**src/rtl/loong_pkg.sv**
```systemverilog
// loong_pkg: shared types and constants for the LOONG round datapath.
//   nibble_t     - one GF(2^4) state element
//   LOONG_POLY   - reduction polynomial x^4 + x + 1
//   MIXROW_FWD/INV - packed 4x4 MixRow matrix, element [r][c] at bits
//                  ((r*N+c)*W) +: W; the matrix is involutory, so the inverse
//                  equals the forward matrix
//   mix_state_e  - MixRow sequencer states
//   pack_idx()   - bit offset of element [r][c] in a packed N x N state
package loong_pkg;

    localparam int LOONG_N = 4;
    localparam int LOONG_W = 4;

    typedef logic [LOONG_W-1:0] nibble_t;

    localparam logic [LOONG_W:0] LOONG_POLY = 5'h13;

    // Rows {1,4,9,13},{4,1,13,9},{9,13,1,4},{13,9,4,1}; row 0 sits in the
    // least significant 16 bits, column 0 in the least significant nibble.
    localparam logic [LOONG_N*LOONG_N*LOONG_W-1:0] MIXROW_FWD = 64'h149D_41D9_9D14_D941;
    localparam logic [LOONG_N*LOONG_N*LOONG_W-1:0] MIXROW_INV = MIXROW_FWD;

    typedef enum logic [1:0] {
        ST_IDLE    = 2'd0,
        ST_COMPUTE = 2'd1,
        ST_DONE    = 2'd2
    } mix_state_e;

    function automatic int pack_idx(input int r, input int c, input int n, input int w);
        return (r * n + c) * w;
    endfunction

endpackage

```
**src/rtl/gf_mul.sv**
```systemverilog
// gf_mul: combinational GF(2^W) multiplier, shift-and-add with reduction.
//   a_i - multiplicand (W bits)
//   b_i - multiplier (W bits)
//   p_o - product a_i * b_i mod POLY (W bits)
module gf_mul
    import loong_pkg::*;
#(
    parameter int             W    = 4,
    parameter logic [W:0]     POLY = LOONG_POLY
) (
    input  logic [W-1:0] a_i,
    input  logic [W-1:0] b_i,
    output logic [W-1:0] p_o
);

    always_comb begin
        logic [W:0]   sh;
        logic [W-1:0] acc;
        acc = '0;
        sh  = {1'b0, a_i};
        for (int i = 0; i < W; i++) begin
            if (b_i[i]) begin
                acc = acc ^ sh[W-1:0];
            end
            // Multiply by x, folding the overflow term back via POLY.
            sh = sh << 1;
            if (sh[W]) begin
                sh = sh ^ POLY;
            end
        end
        p_o = acc;
    end

endmodule

```
**src/rtl/mix_row_seq.sv**
```systemverilog
// mix_row_seq: row-serial MixRow stage. Multiplies an N x N state of GF(2^W)
// elements by a constant MDS matrix, one output row per clock:
//   out[j][k] = XOR_l gmul(in[j][l], M[l][k])
// Ports:
//   clock, rst       - clock; asynchronous active-low reset
//   abort            - synchronous cancel of the block in flight
//   in_valid/in_ready, in_inv, in_state   - input block and matrix select
//   out_valid/out_ready, out_state        - result block
//   busy             - high while a block is computing or awaiting pickup
//
// Handshake: a transfer happens on a rising edge where valid and ready are
// both high. The sender holds valid and its payload until that edge; ready
// may be high or low independent of valid. in_ready is high only in IDLE,
// out_valid only in DONE, so one block is resident at a time.
module mix_row_seq
    import loong_pkg::*;
#(
    parameter int                 N       = 4,
    parameter int                 W       = 4,
    parameter logic [W:0]         POLY    = loong_pkg::LOONG_POLY,
    parameter logic [N*N*W-1:0]   MAT_FWD = loong_pkg::MIXROW_FWD,
    parameter logic [N*N*W-1:0]   MAT_INV = loong_pkg::MIXROW_INV
) (
    input  logic               clock,
    input  logic               rst,
    input  logic               abort,
    input  logic               in_valid,
    output logic               in_ready,
    input  logic               in_inv,
    input  logic [N*N*W-1:0]   in_state,
    output logic               out_valid,
    input  logic               out_ready,
    output logic [N*N*W-1:0]   out_state,
    output logic               busy
);

    localparam int               ROW_W    = (N > 1) ? $clog2(N) : 1;
    localparam logic [ROW_W-1:0] ROW_LAST = ROW_W'(N - 1);

    // Control state grouped so checkers can bind to one signal.
    typedef struct packed {
        mix_state_e       state;
        logic [ROW_W-1:0] row;
    } ctrl_t;

    ctrl_t              ctrl_q;
    logic [N*N*W-1:0]   state_q;
    logic               inv_q;
    logic [N*N*W-1:0]   out_state_q;
    logic               in_ready_q;
    logic               out_valid_q;
    logic               busy_q;

    logic [N*N*W-1:0]   mat_sel;
    logic [W-1:0]       row_in  [N];
    logic [W-1:0]       prod    [N][N];
    logic [W-1:0]       row_out [N];

    // The mode is latched with the block, so the matrix cannot change mid-block.
    assign mat_sel = inv_q ? MAT_INV : MAT_FWD;

    // Current input row j = ctrl_q.row.
    always_comb begin
        for (int l = 0; l < N; l++) begin
            row_in[l] = '0;
        end
        for (int l = 0; l < N; l++) begin
            row_in[l] = state_q[pack_idx(int'(ctrl_q.row), l, N, W) +: W];
        end
    end

    // One multiplier per (l, k) term of the current row.
    for (genvar gl = 0; gl < N; gl++) begin : g_l
        for (genvar gk = 0; gk < N; gk++) begin : g_k
            gf_mul #(
                .W    (W),
                .POLY (POLY)
            ) u_mul (
                .a_i (row_in[gl]),
                .b_i (mat_sel[((gl * N) + gk) * W +: W]),
                .p_o (prod[gl][gk])
            );
        end
    end

    // Column-wise XOR reduction of the products.
    always_comb begin
        for (int k = 0; k < N; k++) begin
            row_out[k] = '0;
        end
        for (int k = 0; k < N; k++) begin
            for (int l = 0; l < N; l++) begin
                row_out[k] = row_out[k] ^ prod[l][k];
            end
        end
    end

    always_ff @(posedge clock or negedge rst) begin
        if (!rst) begin
            ctrl_q.state <= ST_IDLE;
            ctrl_q.row   <= '0;
            state_q      <= '0;
            inv_q        <= 1'b0;
            out_state_q  <= '0;
            in_ready_q   <= 1'b1;
            out_valid_q  <= 1'b0;
            busy_q       <= 1'b0;
        end else if (abort) begin
            // Cancel wins over any handshake in the same cycle.
            ctrl_q.state <= ST_IDLE;
            ctrl_q.row   <= '0;
            in_ready_q   <= 1'b1;
            out_valid_q  <= 1'b0;
            busy_q       <= 1'b0;
        end else begin
            unique case (ctrl_q.state)
                ST_IDLE: begin
                    if (in_valid && in_ready_q) begin
                        state_q      <= in_state;
                        inv_q        <= in_inv;
                        ctrl_q.row   <= '0;
                        ctrl_q.state <= ST_COMPUTE;
                        in_ready_q   <= 1'b0;
                        busy_q       <= 1'b1;
                    end
                end
                ST_COMPUTE: begin
                    for (int k = 0; k < N; k++) begin
                        out_state_q[pack_idx(int'(ctrl_q.row), k, N, W) +: W] <= row_out[k];
                    end
                    if (ctrl_q.row == ROW_LAST) begin
                        ctrl_q.state <= ST_DONE;
                        ctrl_q.row   <= '0;
                        out_valid_q  <= 1'b1;
                    end else begin
                        ctrl_q.row <= ctrl_q.row + 1'b1;
                    end
                end
                ST_DONE: begin
                    // Result held until taken; the next block waits for IDLE.
                    if (out_ready) begin
                        ctrl_q.state <= ST_IDLE;
                        out_valid_q  <= 1'b0;
                        in_ready_q   <= 1'b1;
                        busy_q       <= 1'b0;
                    end
                end
                default: begin
                    ctrl_q.state <= ST_IDLE;
                    ctrl_q.row   <= '0;
                    in_ready_q   <= 1'b1;
                    out_valid_q  <= 1'b0;
                    busy_q       <= 1'b0;
                end
            endcase
        end
    end

    assign in_ready  = in_ready_q;
    assign out_valid = out_valid_q;
    assign out_state = out_state_q;
    assign busy      = busy_q;

endmodule

```
**config.mk**
```make
export PLATFORM = ihp-sg13g2
export DESIGN_NAME = mix_row_seq
export DESIGN_NICKNAME = d
export VERILOG_FILES = /design/src/rtl/loong_pkg.sv /design/src/rtl/gf_mul.sv /design/src/rtl/mix_row_seq.sv
export SDC_FILE = /design/constraint.sdc
export NUM_CORES = 1
export LEC_CHECK = 0
export BUFFER_PORTS_ARGS = -buffer_cell sg13g2_buf_2
export CORE_MARGIN = 22
export CORE_UTILIZATION = 45
export CTS_CLUSTER_DIAMETER = 150
export DETAILED_ROUTE_END_ITERATION = 10
export GPL_ROUTABILITY_DRIVEN = 0
export GPL_TIMING_DRIVEN = 0
export HOLD_SLACK_MARGIN = 0.08
export PLACE_DENSITY = 0.79
export SLEW_MARGIN = 20
export SYNTH_ARGS = -nofsm -noshare
export SYNTH_HDL_FRONTEND = slang
export SYNTH_SLANG_ARGS = --single-unit
```
**constraint.sdc**
```tcl
create_clock -name clock -period 2.5 [get_ports clock]
set_clock_uncertainty 0.05 [all_clocks]
set_input_delay 0.75 -clock clock [delete_from_list [all_inputs] [get_ports clock]]
set_output_delay 0.75 -clock clock [all_outputs]
set_load 0.02 [all_outputs]
```
==> results of run 1 <==
[flip-flops by register name (all words and copies together) (netlist names)]
name       flops
in_ready       1
out_valid      1
busy           1
ctrl_q         4
state_q       64
out_state     64
[layout make-up]
cell class / count / area [um2] / area share [%]
inverters: 5 / 27.2 / 0.194
repair buffers: 183 / 1570 / 11.2
flip-flops and latches: 135 / 6610 / 47.2
clock buffers: 49 / 1500 / 10.7
plain buffers: 33 / 365 / 2.60
clock inverters: 7 / 38.1 / 0.272
multi-input cells: 295 / 3900 / 27.8
[worst min-delay path by stage]
stage	start	endpoint	slack (ps)	depth (start not counted)
after floorplan	in_ready$_DFFE_PN1P_	in_ready$_DFFE_PN1P_	240	2
after global placement	out_state[11]$_DFFE_PN0P_	out_state[11]$_DFFE_PN0P_	220	2
after detailed placement	out_state[53]$_DFFE_PN0P_	out_state[53]$_DFFE_PN0P_	230	2
after CTS	out_state[9]$_DFFE_PN0P_	out_state[9]$_DFFE_PN0P_	230	2
after global routing	out_state[40]$_DFFE_PN0P_	out_state[40]$_DFFE_PN0P_	250	2
final	out_state[36]$_DFFE_PN0P_	out_state[36]$_DFFE_PN0P_	230	2
[routing by layer]
layer	wire length (um)	GRT usage, %	up-vias
Metal1	-	-	2224
Metal3	11800	14.0	125
Metal2	13000	21.3	2097
Metal5	0	0	-
Metal4	800	0.293	0
[cells in the final DEF, fill, tap and decap left out]
cell type,n
buf_1,69
nand3_1,1
mux4_1,16
nor2_1,11
nand2_1,66
mux2_1,64
buf_2,143
nor3_1,1
a22oi_1,3
buf_8,35
inv_1,12
o21ai_1,66
a21o_1,1
nand2b_1,1
nor2b_1,1
xnor2_1,44
xor2_1,9
nand4_1,5
a21oi_1,4
buf_16,18
dfrbpq_1,135
or3_1,2
[worst max-delay path, delay by kind of cell]
kind / cells / cell delay, ps
buf+inv: 5 / 920
simple gates: 3 / 350
mux: 1 / 230
[cells by family (layout without fill, tap and decap cells)]
family,Yosys count,count (layout)
compound gates,74,74
xor+xnor,53,53
buf+inv,38,277
simple gates,88,88
mux,80,80
flops,135,135
[where the power goes]
part / internal (uW) / total (uW) / switching, uW
logic: 727 / 1870 / 1140
registers: 3680 / 3880 / 199
clock network: 1900 / 2710 / 805
total: 6310 / 8460 / 2150
[through the flow]
| stage | power [uW] | utilization [%] | hold slack [ps] |
|---|---|---|---|
| final | 8460 | 59.6 | 233 |
| after global routing | 8780 | 59.6 | 251 |
| after floorplan | 5010 | - | 241 |
| after global placement | 5670 | 51.5 | 220 |
| after detailed placement | 5760 | 53.0 | 226 |
| after CTS | 8480 | 59.6 | 232 |
==> results.cfg, run 1 <==
[worst_setup_path]
crit-reg2reg-launch = ctrl_q[1]$_DFFE_PN0P_
r2r_cells = 8
critical_path.startpoint = abort
cp_slowest_cell = buf_1
required_ps = 2690
cp_cell_sequence = buf_1 -> nor2_1 -> nand2_1 -> nor2_1 -> buf_2 -> buf_1 -> buf_2 -> buf_1 -> mux2_1
setup.worst_path.start_class = input port
reg2reg_to = out_state[41]$_DFFE_PN0P_
r2r_slack_ps = 470
cp_common_cell = buf_1
crit_arrival_ps = 2270
crit_path_end_kind = flip-flop
cp_slowest_stage_delay_ps = 300
criticalPathCategory = input port to flip-flop
crit_path_end = state_q[0]$_DFFE_PN0P_
cp_max_fo = 8

[yosys]
synthCells = 468
netlist.area_leader.share_pct = 60.7
synth.top_cells.by_area = dfrbpq_1, mux2_1, xnor2_1
ys_ff_latch = 135
synth_compound_area_share_pct = 6.24
synth_xor_area_share_pct = 7.06
synth_top_area_cell = dfrbpq_1
synth-main-ff-cell = dfrbpq_1
syn_area_mm2 = 0.0109
yosys_warnings = 1
yosysSeqAreaShare_pct = 60.7
synth_most_common_cell = dfrbpq_1
synth-simple-area-share_pct = 6.19
syn_nets = 538
avgSynthCellArea_um2 = 23.3
synth_cell_types = 22
synth.area.mux_share_pct = 16.2
netlist_top_cells_count = dfrbpq_1, nand2_1, o21ai_1
synth_comb_area_leader = multiplexers

[global_routing]
grt_overflow = 0
grt_pass1_vias = 4765
grt_pass1_wl_um = 37300
grt_usage_pct = 8.71
grt_max_degree = 17
antenna_found_initial = 0

[final_layout]
final_area_mm2 = 0.0140
finalNonFillerCells = 707
final.fill_count = 1124
area_delta_synth_final_pct = 28.6
drive_above_1_share_pct = 27.7
layout.nets = 772
diodes = 0

[route]
wl_per_cell_um = 36.2
drt.antenna.violating_nets = 0
drc_errors = 0
drt_first_iter_violations = 212
vias = 4446
wl_um = 25600
dr.pass1.iters = 4
viasPerCell = 6.29

[timing]
fin_crit_ps = 2070
finalCritPeriodShare_pct = 83.0
worstMarginPinSlew_ps = 415
hold_viol_final = 0
finalWorstSetupSlack_ps = 426
setup_viol = 0
rsz0062_at_grt = false
max_freq_mhz = 482
tns_ps = 0
slew_headroom_pct = 83.5
drv_fanout = 1
drv_slew = 0

[cts]
clk_latency_ps = 370
clkTransAtPathRegs_ps = 20
htree_levels = 5
cts_resized = 0
post-cts-setup-buffer-count = 0
ctsHoldBuffers = 0
cts_tree = done
cts_root_buffer = buf_8
cts_made_buffers = 49
clock-sinks = 135
max-clock-path-buffers = 3

[placed_design]
port_buffers = 134
pre_cts_slack_ps = 82.2
place_inst = 651
hpwl_um = 20100
place_area_mm2 = 0.0125

[floorplanning]
start_util_pct = 46.4
num_io_pins = 137
rows = 40
tap_cells = 0
core_mm2 = 0.0235
die_h_um = 200
die_area_mm2 = 0.0399
die_w_um = 200

[hold_path]
holdCritPathClass = flip-flop to flip-flop

[power]
leakage_uw = 0.721
vdd_ir_drop_max_mv = 10.3
pwr_density_cell_mw_per_mm2 = 603

[outcome]
status = finished, violations left
violations = max-fanout violations

[run]
maxCapViolations = 0
No activity file was read; power rests on OpenSTA's default activity.
==> run 2, diff against run 1 <==
--- a/config.mk
+++ b/config.mk
@@ -13,7 +13,7 @@
 export GPL_ROUTABILITY_DRIVEN = 0
 export GPL_TIMING_DRIVEN = 0
 export HOLD_SLACK_MARGIN = 0.08
-export PLACE_DENSITY = 0.79
+export PLACE_DENSITY = 0.82
 export SLEW_MARGIN = 20
 export SYNTH_ARGS = -nofsm -noshare
 export SYNTH_HDL_FRONTEND = slang
==> constraint.sdc (replaced) <==
create_clock -name clock -period 1.8 [get_ports clock]
set_clock_uncertainty 0.05 [all_clocks]
set_input_delay 0.54 -clock clock [delete_from_list [all_inputs] [get_ports clock]]
set_output_delay 0.54 -clock clock [all_outputs]
set_load 0.02 [all_outputs]
==> run 2 against run 1 <==
The run still ends with max-fanout violations unresolved. Worst setup slack lost 350 ps. Cell count grew 2.5%. Combinational power grew 52%. Sequential power grew 39%. Non-clock buffer count grew 18. Critical path depth is the same. First-iteration DRC count grew 19%. Die area is the same. Sequential share of layout area shrank 0.57 points. Clock power grew 38%. Critical path type unchanged. Highest routed layer is now Metal5.
==> results.cfg, run 2 (synthesis gave the netlist of run 1 again) <==
[hold_path]
hp-start = out_state[34]$_DFFE_PN0P_
hold_path_depth = 2
whs_endpoint = out_state[34]$_DFFE_PN0P_
holdCritPathClass = flip-flop to flip-flop

[worst_setup_path]
reg2reg_to = out_state[7]$_DFFE_PN0P_
required_ps = 1990
crit_path_end_kind = flip-flop
cp_common_cell = buf_2
crit_arrival_ps = 1910
setup.worst_path.start_class = input port
crit-reg2reg-launch = ctrl_q[1]$_DFFE_PN0P_
r2r_slack_ps = 90
cp_slowest_stage_delay_ps = 220
cp_slowest_cell = nor2_1
cp_max_fo = 8
timing.critical_path.buf_inv = 5
cp_cell_sequence = buf_1 -> nor2_1 -> nand2_1 -> nor2_1 -> buf_2 -> buf_2 -> buf_2 -> buf_2 -> mux2_1
criticalPathCategory = input port to flip-flop
r2r_cells = 8
path_delay_family = buffers and inverters

[cts]
cts_made_buffers = 49
cts_root_buffer = buf_8
max-clock-path-buffers = 3
clkTransAtPathRegs_ps = 20
clk_latency_ps = 360
ctsHoldBuffers = 0
clock-sinks = 135
cts_tree = done
htree_levels = 5

[global_routing]
metal2_usage_pct = 21.9
grt_use_metal3_pct = 13.7
grt_use_metal4_pct = 0.282
antenna_found_initial = 0
grt_pass1_vias = 4785
grt_usage_pct = 8.73
global_route.peak_usage_layer = Metal2
grt_overflow = 0
grt_max_degree = 17
grt_pass1_wl_um = 37800

[timing]
hold_viol_final = 0
finalWorstSetupSlack_ps = 74.7
drv_slew = 0
tns_ps = 0
slew_headroom_pct = 88.3
max_freq_mhz = 580
worstMarginPinSlew_ps = 292
hold_ws_ps = 233
fin_crit_ps = 1730
rsz0062_at_grt = false
finalCritPeriodShare_pct = 95.9
drv_fanout = 1
setup_viol = 0

[final_layout]
final.fill_count = 1137
area_delta_synth_final_pct = 30.1
drive_above_1_share_pct = 29.8
layout.nets = 790
final_common_cell = buf_2
most-common-layout-cells = buf_2, dfrbpq_1, buf_1
diodes = 0

[route]
dr.pass1.iters = 4
drt.antenna.violating_nets = 0
drc_errors = 0
wl_per_cell_um = 35.7
drt_first_iter_violations = 252
viasPerCell = 6.23
wl_um = 25900
vias = 4514

[floorplanning]
start_util_pct = 46.4
die_area_mm2 = 0.0399
tap_cells = 0
num_io_pins = 137
die_w_um = 200
core_mm2 = 0.0235
die_h_um = 200
rows = 40

[placed_design]
hpwl_um = 20400
port_buffers = 134
pre_cts_slack_ps = -447

[outcome]
violations = max-fanout violations
status = finished, violations left

[power]
switching_share_pct = 25.2
comb_power_share_pct = 23.7
clkPwrFrac_pct = 31.2
seqPwrFrac_pct = 45.0
vdd_ir_drop_max_mv = 13.0
p_int_uw = 8960
pwr_density_cell_mw_per_mm2 = 844
leakage_uw = 0.708
p_sw_uw = 3010

[run]
maxCapViolations = 0
## run 2: cell types whose count changed in the layout (fill, tap and decap cells not counted)
cell,change
buf_1,-2
buf_2,+19
buf_4,+1
## run 2: metal layers
| layer | wire length, um | vias up |
|---|---|---|
| Metal3 | 11500 | 97 |
| Metal5 | 22 | - |
| Metal2 | 13600 | 2155 |
| Metal4 | 712 | 6 |
| Metal1 | - | 2256 |
## run 2: area by class of cell
cell class / count / area [um2] / area share, %
clock inverter: 7 / 38.1 / 0.269
inverter: 5 / 27.2 / 0.192
timing repair buffer: 201 / 1740 / 12.3
buffer: 33 / 365 / 2.57
clock buffer: 49 / 1500 / 10.6
multi-input combinational: 295 / 3900 / 27.5
sequential: 135 / 6610 / 46.6
## run 2: worst max path at each step
stage | from | to | slack (ps) | cells past startpoint
floorplan | abort | state_q[48]$_DFFE_PN0P_ | 240 | 7
detailed placement | abort | state_q[3]$_DFFE_PN0P_ | -450 | 9
global placement | rst | out_state[23]$_DFFE_PN0P_ | -570 | 1
finish | abort | state_q[3]$_DFFE_PN0P_ | 70 | 9
global route | ctrl_q[0]$_DFFE_PN0P_ | out_state[46]$_DFFE_PN0P_ | 4 | 8
CTS | ctrl_q[1]$_DFFE_PN0P_ | out_state[16]$_DFFE_PN0P_ | 10 | 9
## run 2: timing repair
item,CTS,global route
setup buffers,5,14
cloned,0,0
endpoints found under the setup margin,112,112
gates resized for setup,7,4
pin swaps,4,8
## run 2: worst min-delay path, cell delays in order (launching register included)
cell and delay (ps):
dfrbpq_1 170, nand2_1 40, o21ai_1 40
## run 2: power groups by stage
stage,Clock (uW),Combinational [uW],Sequential [uW]
finish,3740,2840,5390
global route,3900,3080,5440
CTS,3760,2700,5390
detailed placement,0,2590,5410
global placement,0,2470,5380
floorplan,0,1380,5580
## run 2: stage by stage
step                      power (uW)  instance area (um2)  instances  utilization [%]
after floorplan                 6960                10900        468                -
after global placement          7860                12100        602             51.5
after detailed placement        8000                12500        650             53.0
after CTS                      11800                14100        711             59.8
after global routing           12400                14200        725             60.3
final                          12000                14200        725             60.3
